## src/rtl/seq_match_pkg.sv

```systemverilog
// Shared types, defaults and width helpers for the seq_match_fsm sequence matcher.
package seq_match_pkg;

    typedef enum logic [0:0] {
        ST_TRACK = 1'b0,
        ST_HOLD  = 1'b1
    } state_e;

    localparam int unsigned DEF_WIDTH       = 1;
    localparam int unsigned DEF_LENGTH      = 8;
    localparam int unsigned DEF_CHECKPOINT  = 5;
    localparam int unsigned DEF_FALLBACK    = 1;
    localparam int unsigned DEF_HOLD_CYCLES = 100;

    function automatic int unsigned prog_width(input int unsigned len);
        return $clog2(len + 1);
    endfunction

    // A single-cycle hold still needs a one-bit counter to exist.
    function automatic int unsigned hold_width(input int unsigned cycles);
        return (cycles > 1) ? $clog2(cycles) : 1;
    endfunction

endpackage

```

## src/rtl/seq_match_fsm_hold_timer.sv

```systemverilog
// Loadable down-counter that times the completion hold period of seq_match_fsm.
module hold_timer
    import seq_match_pkg::*;
#(
    parameter int unsigned HOLD_CYCLES = DEF_HOLD_CYCLES,
    parameter int unsigned CW          = hold_width(HOLD_CYCLES)
) (
    input  logic          i_clk,
    input  logic          i_rst,
    input  logic          i_load,
    input  logic [CW-1:0] i_load_val,
    input  logic          i_dec,
    output logic          o_zero
);

    logic [CW-1:0] r_count;

    always_ff @(posedge i_clk) begin
        if (i_rst) begin
            r_count <= '0;
        end else if (i_load) begin
            r_count <= i_load_val;
        end else if (i_dec && (r_count != '0)) begin
            r_count <= r_count - 1'b1;
        end
    end

    assign o_zero = (r_count == '0);

endmodule

```

## src/rtl/seq_match_fsm.sv

```systemverilog
// Parametrised consecutive-match tracker with checkpoint fallback and a timed completion flag.
// Optional build macro SEQ_MATCH_MASK_EN adds a MASK input marking don't-care operand bits.
module seq_match_fsm
    import seq_match_pkg::*;
#(
    parameter int unsigned WIDTH       = DEF_WIDTH,
    parameter int unsigned LENGTH      = DEF_LENGTH,
    parameter int unsigned CHECKPOINT  = DEF_CHECKPOINT,
    parameter int unsigned FALLBACK    = DEF_FALLBACK,
    parameter int unsigned HOLD_CYCLES = DEF_HOLD_CYCLES
) (
    input  logic                          CLK,
    input  logic                          RST,
    input  logic                          STEP,
    input  logic [WIDTH-1:0]              X,
    input  logic [WIDTH-1:0]              Y,
`ifdef SEQ_MATCH_MASK_EN
    input  logic [WIDTH-1:0]              MASK,
`endif
    output logic                          Z,
    output logic                          MISS,
    output logic [prog_width(LENGTH)-1:0] PROGRESS,
    output logic                          BUSY
);

    localparam int unsigned PW = prog_width(LENGTH);
    localparam int unsigned CW = hold_width(HOLD_CYCLES);

    if (LENGTH < 2) begin : g_bad_length
        $error("seq_match_fsm: LENGTH must be >= 2");
    end
    if ((CHECKPOINT > LENGTH - 1) || (FALLBACK > CHECKPOINT)) begin : g_bad_checkpoint
        $error("seq_match_fsm: need FALLBACK <= CHECKPOINT <= LENGTH-1");
    end
    if (HOLD_CYCLES < 1) begin : g_bad_hold
        $error("seq_match_fsm: HOLD_CYCLES must be >= 1");
    end

    state_e        r_state;
    logic [PW-1:0] r_progress;
    logic          r_z;
    logic          r_miss;
    logic          r_busy;

    logic w_match;
    logic w_last;
    logic w_load;
    logic w_hold_zero;

`ifdef SEQ_MATCH_MASK_EN
    assign w_match = (((X ^ Y) & ~MASK) == '0);
`else
    assign w_match = (X == Y);
`endif

    assign w_last = (r_progress == PW'(LENGTH - 1));
    assign w_load = (r_state == ST_TRACK) && STEP && w_match && w_last;

    hold_timer #(
        .HOLD_CYCLES (HOLD_CYCLES),
        .CW          (CW)
    ) u_hold_timer (
        .i_clk      (CLK),
        .i_rst      (RST),
        .i_load     (w_load),
        .i_load_val (CW'(HOLD_CYCLES - 1)),
        .i_dec      (r_state == ST_HOLD),
        .o_zero     (w_hold_zero)
    );

    always_ff @(posedge CLK) begin
        if (RST) begin
            r_state    <= ST_TRACK;
            r_progress <= '0;
            r_z        <= 1'b0;
            r_miss     <= 1'b0;
            r_busy     <= 1'b0;
        end else begin
            unique case (r_state)
                ST_TRACK: begin
                    r_miss <= 1'b0;
                    if (STEP) begin
                        if (w_match) begin
                            if (w_last) begin
                                r_state    <= ST_HOLD;
                                r_progress <= PW'(LENGTH);
                                r_z        <= 1'b1;
                                r_busy     <= 1'b1;
                            end else begin
                                r_progress <= r_progress + 1'b1;
                            end
                        end else begin
                            r_miss     <= 1'b1;
                            r_progress <= (r_progress >= PW'(CHECKPOINT)) ? PW'(FALLBACK) : '0;
                        end
                    end
                end
                ST_HOLD: begin
                    // Operands are ignored here, including on the exit clock.
                    r_miss <= 1'b0;
                    if (w_hold_zero) begin
                        r_state    <= ST_TRACK;
                        r_progress <= '0;
                        r_z        <= 1'b0;
                        r_busy     <= 1'b0;
                    end
                end
                default: begin
                    r_state    <= ST_TRACK;
                    r_progress <= '0;
                    r_z        <= 1'b0;
                    r_miss     <= 1'b0;
                    r_busy     <= 1'b0;
                end
            endcase
        end
    end

    assign Z        = r_z;
    assign MISS     = r_miss;
    assign PROGRESS = r_progress;
    assign BUSY     = r_busy;

endmodule
```

## config.mk

```make
export PLATFORM = ihp-sg13g2
export DESIGN_NAME = seq_match_fsm
export DESIGN_NICKNAME = d
export VERILOG_FILES = /design/src/rtl/seq_match_pkg.sv /design/src/rtl/seq_match_fsm_hold_timer.sv /design/src/rtl/seq_match_fsm.sv
export SDC_FILE = /design/constraint.sdc
export NUM_CORES = 1
export LEC_CHECK = 0
export BUFFER_PORTS_ARGS = -buffer_cell sg13g2_buf_2
export CELL_PAD_IN_SITES_DETAIL_PLACEMENT = 0
export CELL_PAD_IN_SITES_GLOBAL_PLACEMENT = 1
export CORE_AREA = 18 18 81 84
export DETAILED_ROUTE_END_ITERATION = 8
export DIE_AREA = 0 0 99 102
export PLACE_DENSITY_LB_ADDON = 0.1
export SLEW_MARGIN = 15
export SYNTH_ARGS = -nofsm -noshare
export SYNTH_HDL_FRONTEND = slang
export SYNTH_SLANG_ARGS = --single-unit
```

## constraint.sdc

```tcl
create_clock -name CLK -period 1.9 [get_ports CLK]
set_clock_uncertainty 0.15 [all_clocks]
set_input_delay 0.095 -clock CLK [delete_from_list [all_inputs] [get_ports CLK]]
set_output_delay 0.095 -clock CLK [all_outputs]
set_load 0.01 [all_outputs]
```

==> results.tsv, run 1 <==
stage	metric	value	unit
outcome	status	finished, final reports clean	
global_routing	grt_first_pass_wirelength	3924	um
global_routing	grt_overflow	0	
power_and_ir_drop	p_per_area	327.2	nW/um2
logic_synthesis	synth-simple-area-share	30.21	%
cells_and_area	layout.cells.non_filler	113	
placed_design	numPortBuffers	11	
sta	hold_viol	0	
cells_and_area	diodes	0	
sta	period_share	66.59	%
logic_synthesis	syn_inst	86	
logic_synthesis	avgSynthCellArea	15.78	um2
placed_design	hpwlAfterDp	1740	um
sta	finalCriticalPeriod	1265	ps
drt	drtIter0Drc	59	
cts	clockBufferDepth	2	
placed_design	gp_congestion	0.4355	
power_and_ir_drop	ir_drop	0.0009019	V
floorplanning	initial_core_util	33.85	%
power_and_ir_drop	p_leak	0.1522	uW
logic_synthesis	synth_area_leaders	dfrbpq_1 51%, a21oi_1 10%, nor2_1 4.8%, nand3b_1 3.7%, nand2b_1 3.3%	
logic_synthesis	ys.flop_type	dfrbpq_1	
global_routing	antenna_found_initial	0	
logic_synthesis	synth_top_cell_area_share	50.54	%
logic_synthesis	synth_comb_area_leader	simple AND/OR/NAND/NOR gates	
sta	setup_viol_count_final	0	
cts	clk_pin_slew	80	ps
worst_hold_path	min_path_type	in2reg	
drt	final_antenna_net_count	0	
logic_synthesis	syn_area	1357	um2
logic_synthesis	synth_cell_type_count	22	
logic_synthesis	synth_compound_area_share	14.57	%
sta	whs	114.4	ps
global_routing	grt_pass1_vias	684	
sta	tightest_slew	315.0	ps
logic_synthesis	ys_seq_area_share	50.54	%
logic_synthesis	yosysTopAreaCell	dfrbpq_1	
worst_setup_path	cp-end-kind	flop	
sta	drv_slew	0	
drt	wl_per_cell	19.99	um
logic_synthesis	synth_xor_area_share	1.070	%
sta	drv_fanout	0	
sta	tns	0	ps
cts	numClockSinks	14	
sta	rsz0062_at_grt	false	
cts	htreeDepth	1	
global_routing	grt_max_degree	9	
cts	cts_inserted_buffers	3	
floorplanning	core	4010	um2
floorplanning	core.rowCount	17	
global_routing	groute.usage.overall	3.577	%
drt	num_vias	656	
placed_design	dp.cells	109	
cells_and_area	num-nets-final	120	
worst_setup_path	criticalPathCategory	reg2reg	
floorplanning	die_x	99	um
floorplanning	die_area	10100	um2
sta	fmax	790.4	MHz
worst_setup_path	critPathRequiredTime	1830	ps
cts	clock_latency	180	ps
floorplanning	n_tap_cell	0	
logic_synthesis	ys_ff_latch	14	
floorplanning	die_h	102	um
logic_synthesis	synth_mux_area_share	0	%
drt	via_per_inst	5.805	
drt	drtPass1Iterations	3	
cts	cts_tree	done	
worst_setup_path	startpoint_type	flop	
drt	routed_wirelength	2259	um
cells_and_area	drive_above_1_share	15.04	%
floorplanning	ios	12	
cells_and_area	syn2layout_area_growth	16.98	%
cts	cts_root_buffer	buf_2	
sta	slew_headroom	87.44	%
run	cap_violations	0	
drt	drc	0	
logic_synthesis	yosysWarnings	1	
worst_setup_path	arrival	1190	ps
worst_setup_path	cp_max_fo	6	
[cells in the mapped netlist (2+ instances only)]
cell,n
a21oi_1,15
dfrbpq_1,14
nor2_1,9
inv_1,5
nand2_1,5
nand2b_1,5
nor3_1,5
nand3b_1,4
o21ai_1,4
nand3_1,3
nand4_1,3
buf_1,2
nor2b_1,2
nor4_2,2
[power breakdown]
part           switching (uW)  total, uW  internal (uW)
logic                    15.7       25.2           9.54
registers                2.16        399            397
clock network            62.8       95.0           32.0
total                    80.7        519            439
[final cells by class]
cell class              instances  area [um2]
fillers                       277        2422
flip-flops and latches         14       685.8
repair buffers                 13       123.4
tie cells                      14       101.6
multi-input cells              64       622.3
inverters                       5       27.22
clock buffers                   3       27.22
[cell usage in the layout, fill, tap and decap left out]
master	count
or4_2	1
inv_1	5
and2_1	1
nor4_1	1
xor2_1	1
a221oi_1	1
nor2_1	9
nor3_1	5
buf_1	1
nand2b_1	5
a21oi_1	15
nand3_1	3
a22oi_1	1
buf_2	14
nand3b_1	4
tiehi	14
nand4_1	3
o21ai_1	4
nor2b_1	2
dfrbpq_1	14
nand2_1	5
nor4_2	2
dlygate4sd3_1	1
or2_1	1
[stage by stage]
stage	power, uW	cell area, um2	utilization [%]	setup WS [ps]
2_1_floorplan	423.7	1452	-	804.3
3_3_place_gp	433.2	1544	38.51	613.1
3_5_place_dp	433.1	1544	38.51	637.5
4_1_cts	522.6	1588	39.59	621.3
5_1_grt	537.3	1588	39.59	477.4
6_report	519.4	1588	39.59	634.8
[cell families (layout without fill, tap and decap cells)]
| group | after synthesis | after routing |
|---|---|---|
| AO/OA/AOI/OAI | 21 | 21 |
| buffers and inverters | 7 | 21 |
| other | 1 | 14 |
| AND/OR/NAND/NOR | 42 | 42 |
| flip-flops | 14 | 14 |
| XOR/XNOR | 1 | 1 |
[critical path, stage by stage (launching register included)]
cell and delay, ps:
dfrbpq_1 250, nor4_2 230, nand3_1 250, a221oi_1 210
nor3_1 70
[routing by layer]
layer	up-vias	routed length, um	track usage (%)
Metal5	-	0	0
Metal1	360	-	-
Metal4	0	13	0
Metal3	4	1068	5.686
Metal2	292	1178	8.933
[final timing paths]
check                                from           to  slack, ps  depth (start not counted)
setup reg to reg  u_hold_timer.r_count[2]  PROGRESS[2]        630                          4
hold / removal                          Y         MISS        110                          3
setup / recovery  u_hold_timer.r_count[2]  PROGRESS[2]        630                          4
hold reg to reg                      BUSY         BUSY        190                          2
[sequential cells by signal, indices dropped and copies added (netlist names)]
signal                cells
r_state                   1
u_hold_timer.r_count      7
MISS                      1
BUSY                      1
PROGRESS                  4
[repair_timing]
action,4_1_cts,5_1_grt
hold buffers,1,0
gates resized for setup,0,0
hold endpoints to repair,3,0
setup buffers,0,0
Power figures use the tool's default switching activity.
==> inputs of run 2 (changes only) <==
==> constraint.sdc (replaced) <==
create_clock -name CLK -period 1.2 [get_ports CLK]
set_clock_uncertainty 0.15 [all_clocks]
set_input_delay 0.06 -clock CLK [delete_from_list [all_inputs] [get_ports CLK]]
set_output_delay 0.06 -clock CLK [all_outputs]
set_load 0.01 [all_outputs]
==> run 2 against run 1 <==
Via count grew 3.2%. Utilization grew 2.5 points. Sequential share of layout area shrank 2.6 points. Maximum frequency grew 16%. Die area is the same. Highest routed layer unchanged.
==> results.tsv, run 2 (synthesis gave the netlist of run 1 again) <==
stage	metric	value	unit	change
sta	whs	99.84	ps	-14.53 ps
global_routing	grt_max_degree	8		-1
cts	htreeDepth	1		unchanged
global_routing	use_metal4	0	%	unchanged
drt	drtPass1Iterations	3		unchanged
drt	wl_per_cell	18.19	um	-9.0%
drt	num_vias	677		+3.2%
power_and_ir_drop	power_switching	117.5	uW	+46%
placed_design	gp_congestion	0.4355		unchanged
cts	clockBufferDepth	2		unchanged
cells_and_area	layout.cells.non_filler	127		+12%
worst_hold_path	worstHoldStart	STEP		
sta	fmax	918.4	MHz	+16%
worst_setup_path	cp_max_fo	4		-2
cts	cts-resized-gates	0		unchanged
worst_setup_path	cp-end-kind	flop		
floorplanning	core.rowCount	17		unchanged
placed_design	hpwlAfterDp	1928	um	+11%
placed_design	numPortBuffers	11		unchanged
power_and_ir_drop	ir_drop	0.003198	V	+250%
cells_and_area	largest_reg_flops	7		unchanged
worst_setup_path	cpMaxStageDelayCell	dfrbpq_1		
global_routing	grt_overflow	0		unchanged
worst_setup_path	cp_cell_sequence	nor4_2 -> nand3_1 -> buf_1 -> a22oi_1 -> nor3_1		
floorplanning	initial_core_util	33.85	%	unchanged
worst_setup_path	regToRegStartpoint	u_hold_timer.r_count[3]		
outcome	status	finished, final reports clean		
sta	drv_slew	0		unchanged
power_and_ir_drop	p_comb_share	5.5	%	+0.6 points
drt	final_antenna_net_count	0		unchanged
run	cap_violations	0		unchanged
floorplanning	n_tap_cell	0		unchanged
global_routing	antenna_found_initial	0		unchanged
floorplanning	die_h	102	um	unchanged
global_routing	grt_util_metal2	8.181	%	-0.75 points
cells_and_area	multi_input_area	622.3	um2	unchanged
worst_setup_path	startpoint_type	flop		
cts	clk_pin_slew	80	ps	about the same
worst_setup_path	max_stage_delay	220	ps	-30 ps
sta	period_share	90.74	%	+24 points
cells_and_area	num-nets-final	134		+12%
sta	rsz0062_at_grt	false		
sta	tns	0	ps	unchanged
floorplanning	die_area	10100	um2	unchanged
worst_setup_path	critPathRequiredTime	1120	ps	-710 ps
floorplanning	die_x	99	um	unchanged
power_and_ir_drop	p_leak	0.1463	uW	-3.9%
placed_design	dp.cells	123		+13%
worst_setup_path	cp-startpoint	u_hold_timer.r_count[3]		
drt	drtIter0Drc	17		-71%
floorplanning	core	4010	um2	unchanged
cts	cts_root_buffer	buf_2		
cells_and_area	fillers	272		-1.8%
worst_setup_path	criticalPathCategory	reg2reg		
floorplanning	ios	12		unchanged
sta	hold_viol	0		unchanged
drt	via_per_inst	5.331		-8.2%
global_routing	grt.busiest_layer	Metal2		
cells_and_area	diodes	0		unchanged
worst_setup_path	arrival	1010	ps	-180 ps
power_and_ir_drop	p_clk_share	17.1	%	-1.2 points
power_and_ir_drop	p_per_area	482.5	nW/um2	+47%
power_and_ir_drop	seq_power_share	77.5	%	+0.6 points
sta	finalCriticalPeriod	1089	ps	-176.3 ps
sta	drv_fanout	0		unchanged
cells_and_area	drive_above_1_share	13.39	%	-1.7 points
drt	routed_wirelength	2310	um	+2.3%
global_routing	grt_first_pass_wirelength	3758	um	-4.2%
sta	tightest_slew	264.4	ps	-50.68 ps
cells_and_area	regArea	685.8	um2	unchanged
power_and_ir_drop	switching_share	14.41	%	-1.1 points
cells_and_area	layout_common_cells	15 x a21oi_1, 15 x buf_1, 14 x dfrbpq_1, 14 x tiehi, 14 x buf_2		
cts	cts_tree	done		
cts	numClockSinks	14		unchanged
global_routing	groute.usage.overall	3.379	%	-0.20 points
cells_and_area	max_flop_register	u_hold_timer.r_count		
cells_and_area	syn2layout_area_growth	24.47	%	
cts	cts_inserted_buffers	3		unchanged
sta	setup_viol_count_final	0		unchanged
worst_hold_path	min_path_type	in2reg		
global_routing	use_metal3	5.574	%	-0.11 points
cts	clock_latency	170	ps	about the same
drt	drc	0		unchanged
power_and_ir_drop	internal_power	697.5	uW	+59%
global_routing	grt_pass1_vias	704		+2.9%
sta	slew_headroom	89.46	%	+2.0 points
run 2: cell types whose count changed in the layout (fill, tap and decap cells not counted):
cell	previous run	this run
buf_1	1	15
run 2: what timing repair did:
item | 4_1_cts | 5_1_grt
hold buffers | 1 | 0
hold endpoints to repair | 5 | 0
setup buffers | 0 | 0
run 2: worst max-delay path: cells and delay by family, from the launching register on:
kind | cells | cell delay, ps
buffers and inverters | 1 | 130
AO/OA/AOI/OAI | 1 | 100
AND/OR/NAND/NOR | 3 | 390
flip-flops | 1 | 220
run 2: path summary, 6_finish.rpt:
check | slack, ps | cells after the start | endpoint
worst max-delay path | 110 | 5 | PROGRESS[1]
worst min-delay path | 100 | 6 | BUSY
worst max register to register | 110 | 5 | PROGRESS[1]
worst min register to register | 180 | 2 | BUSY
run 2: power by group through the flow:
stage / Sequential, uW / Clock [uW] / Combinational [uW]
6_report: 631 / 139 / 44.6
5_1_grt: 628 / 166 / 49.8
4_1_cts: 630 / 148 / 44.7
3_5_place_dp: 646 / 0 / 42.5
3_3_place_gp: 645 / 0 / 43.6
2_1_floorplan: 648 / 0 / 23.2
run 2: final cells by class:
class | count | area share, %
repair buffers | 27 | 13.32
multi-input cells | 64 | 36.84
tie cells | 14 | 6.015
inverters | 5 | 1.611
clock buffers | 3 | 1.611
flip-flops and latches | 14 | 40.60
run 2: layer usage:
layer   part of all wire (%)  wire (um)
Metal5                     0          0
Metal4                  0.65         15
Metal3                    45       1042
Metal2                    54       1252
run 2: per-stage QoR:
| step | utilization, % | setup slack, ps | cell area (um2) | total power [uW] |
|---|---|---|---|---|
| after CTS | 42.13 | 95.47 | 1689 | 823.0 |
| after global routing | 42.13 | 4.184 | 1689 | 844.2 |
| after floorplan | - | 104.3 | 1452 | 670.9 |
| after detailed placement | 41.04 | 120.8 | 1646 | 688.1 |
| after global placement | 41.04 | 137.6 | 1646 | 689.0 |
| final | 42.13 | 111.1 | 1689 | 815.1 |
==> inputs of run 3 (changes only) <==
--- a/config.mk
+++ b/config.mk
@@ -6,12 +6,10 @@
 export NUM_CORES = 1
 export LEC_CHECK = 0
 export BUFFER_PORTS_ARGS = -buffer_cell sg13g2_buf_2
-export CELL_PAD_IN_SITES_DETAIL_PLACEMENT = 0
-export CELL_PAD_IN_SITES_GLOBAL_PLACEMENT = 1
 export CORE_AREA = 18 18 81 84
 export DETAILED_ROUTE_END_ITERATION = 8
 export DIE_AREA = 0 0 99 102
-export PLACE_DENSITY_LB_ADDON = 0.1
+export SETUP_SLACK_MARGIN = 0.5
 export SLEW_MARGIN = 15
 export SYNTH_ARGS = -nofsm -noshare
 export SYNTH_HDL_FRONTEND = slang
==> run 3 against run 2 <==
The flow now finishes with violations (negative hold slack). Via count rose by 20%. Combinational power rose by 60%. Cell count rose by 18%. Sequential power barely moved. Final area rose by 30%. Critical path depth did not move. Largest cell class unchanged. Highest routed layer unchanged.
==> results.tsv, run 3 (synthesis gave the netlist of run 1 again) <==
stage	metric	value	unit	change
placed_design	placed_cell_area	1642	um2	-0.22%
worst_setup_path	arrival	980	ps	-30 ps
sta	drv_slew	0		unchanged
cells_and_area	final_area	2190	um2	+30%
floorplanning	ios	12		unchanged
drt	num_vias	813		+20%
floorplanning	die_h	102	um	unchanged
drt	drtIter0Drc	51		+34
power_and_ir_drop	internal_power	727.1	uW	+4.2%
outcome	violations	negative hold slack		
sta	setup_viol_count_final	0		unchanged
cells_and_area	layout.cells.non_filler	150		+18%
power_and_ir_drop	p_comb_share	8.3	%	+2.8 points
cells_and_area	diodes	0		unchanged
cells_and_area	num-nets-final	156		+16%
global_routing	grt_first_pass_wirelength	4579	um	+22%
worst_hold_path	min_path_type	in2reg		
cells_and_area	final_common_cell	buf_1		
floorplanning	die_area	10100	um2	unchanged
placed_design	dp.cells	121		-1.6%
cts	cts_inserted_buffers	3		unchanged
cts	clockBufferDepth	2		unchanged
worst_setup_path	startpoint_type	flop		
worst_setup_path	critPathRequiredTime	1110	ps	about the same
run	cap_violations	0		unchanged
sta	whs	-107.2	ps	-207.0 ps
floorplanning	die_x	99	um	unchanged
power_and_ir_drop	p_per_area	390.8	nW/um2	-19%
drt	drc	0		unchanged
power_and_ir_drop	power_switching	128.7	uW	+9.5%
cells_and_area	fillers	206		-24%
sta	fmax	933.4	MHz	+1.6%
power_and_ir_drop	p_leak	0.1351	uW	-7.7%
global_routing	grt_overflow	0		unchanged
sta	tightest_slew	170.9	ps	-93.49 ps
drt	final_antenna_net_count	0		unchanged
sta	period_share	89.28	%	-1.5 points
worst_setup_path	cp_max_fo	4		unchanged
global_routing	grt_max_degree	9		+1
global_routing	grt_pass1_vias	775		+10%
cells_and_area	max_flop_register	u_hold_timer.r_count		
cells_and_area	layout_common_cells	25 x buf_1, 18 x buf_2, 14 x tiehi, 9 x dfrbpq_2, 9 x nor2_1		
power_and_ir_drop	seq_power_share	74.0	%	-3.5 points
outcome	status	finished with violations		
global_routing	antenna_found_initial	0		unchanged
sta	hold_viol	3		+3
cells_and_area	drive_above_1_share	35.33	%	+22 points
placed_design	numPortBuffers	11		unchanged
floorplanning	initial_core_util	33.85	%	unchanged
placed_design	gp_congestion	0.4714		+8.2%
floorplanning	core	4010	um2	unchanged
worst_setup_path	criticalPathCategory	reg2reg		
sta	finalCriticalPeriod	1071	ps	-17.57 ps
power_and_ir_drop	p_clk_share	17.6	%	+0.5 points
drt	routed_wirelength	3057	um	+32%
sta	rsz0062_at_grt	true		
global_routing	groute.usage.overall	4.141	%	+0.76 points
sta	slew_headroom	93.19	%	+3.7 points
cts	numClockSinks	14		unchanged
drt	wl_per_cell	20.38	um	+12%
sta	drv_fanout	0		unchanged
drt	drtPass1Iterations	4		+1
cts	cts_root_buffer	buf_2		
floorplanning	core.rowCount	17		unchanged
cells_and_area	largest_reg_flops	7		unchanged
cts	cts_tree	done		
cells_and_area	syn2layout_area_growth	61.36	%	
cts	clock_latency	180	ps	about the same
placed_design	hpwlAfterDp	1907	um	-1.1%
cts	htreeDepth	1		unchanged
floorplanning	n_tap_cell	0		unchanged
sta	tns	0	ps	unchanged
worst_setup_path	cp-end-kind	flop		
power_and_ir_drop	ir_drop	0.005853	V	+83%
power_and_ir_drop	switching_share	15.03	%	+0.62 points
drt	via_per_inst	5.420		+1.7%
cts	clk_pin_slew	80	ps	about the same
[run 3: cell count changes in the layout (fill, tap and decap cells not counted), sizes merged]
cell and delta:
buf +24, dlygate4sd3 -1
[run 3: what timing repair did]
action | 4_1_cts | 5_1_grt
pin swaps | 9 | 4
resized for setup | 27 | 17
endpoints found under the setup margin | 20 | 20
endpoints found under the hold margin | 3 | 3
setup buffers | 11 | 14
[run 3: worst max-delay path, stage by stage, from the launching register on]
cell,delay [ps]
dfrbpq_2,220
nand3_1,120
nor4_2,190
buf_2,160
a21oi_2,50
a21oi_2,60
[run 3: stage by stage]
step / utilization, % / worst slack, ps / hold slack [ps] / power (uW)
6_report: 54.62 / 128.7 / -107.2 / 855.9
5_1_grt: 54.62 / 49.18 / -122.8 / 880.0
4_1_cts: 47.96 / 146.2 / -118.1 / 843.5
3_5_place_dp: 40.95 / 75.87 / 76.08 / 689.6
3_3_place_gp: 40.95 / 110.5 / 76.30 / 690.0
2_1_floorplan: - / 163.9 / 63.33 / 672.7
[run 3: path summary, 6_finish.rpt]
path,startpoint,to,slack [ps],depth (start not counted)
hold / removal,RST,u_hold_timer.r_count[0],-110,2
setup reg to reg,PROGRESS[2],u_hold_timer.r_count[5],130,5
setup / recovery,PROGRESS[2],u_hold_timer.r_count[5],130,5
hold reg to reg,u_hold_timer.r_count[6],u_hold_timer.r_count[6],190,2
[run 3: layout make-up]
class	count	area (um2)	share of cell area (%)
Timing Repair Buffer	49	633.2	28.91
Tie cell	14	101.6	4.640
Inverter	5	29.03	1.326
Sequential cell	14	702.2	32.06
Clock buffer	4	34.47	1.574
Multi-Input combinational cell	64	689.5	31.48
[run 3: power groups by stage]
| stage | Sequential [uW] | Combinational, uW | Clock [uW] |
|---|---|---|---|
| 6_report | 634 | 71.4 | 151 |
| 2_1_floorplan | 649 | 23.2 | 0 |
| 5_1_grt | 631 | 76.8 | 172 |
| 4_1_cts | 633 | 54.1 | 157 |
| 3_3_place_gp | 647 | 42.8 | 0 |
| 3_5_place_dp | 647 | 42.4 | 0 |
[run 3: per-layer routing]
layer | wire, um | track usage [%] | up-vias
Metal4 | 78 | 0 | 0
Metal1 | - | - | 432
Metal3 | 1135 | 5.946 | 18
Metal2 | 1844 | 11.14 | 363
Metal5 | 0 | 0 | -
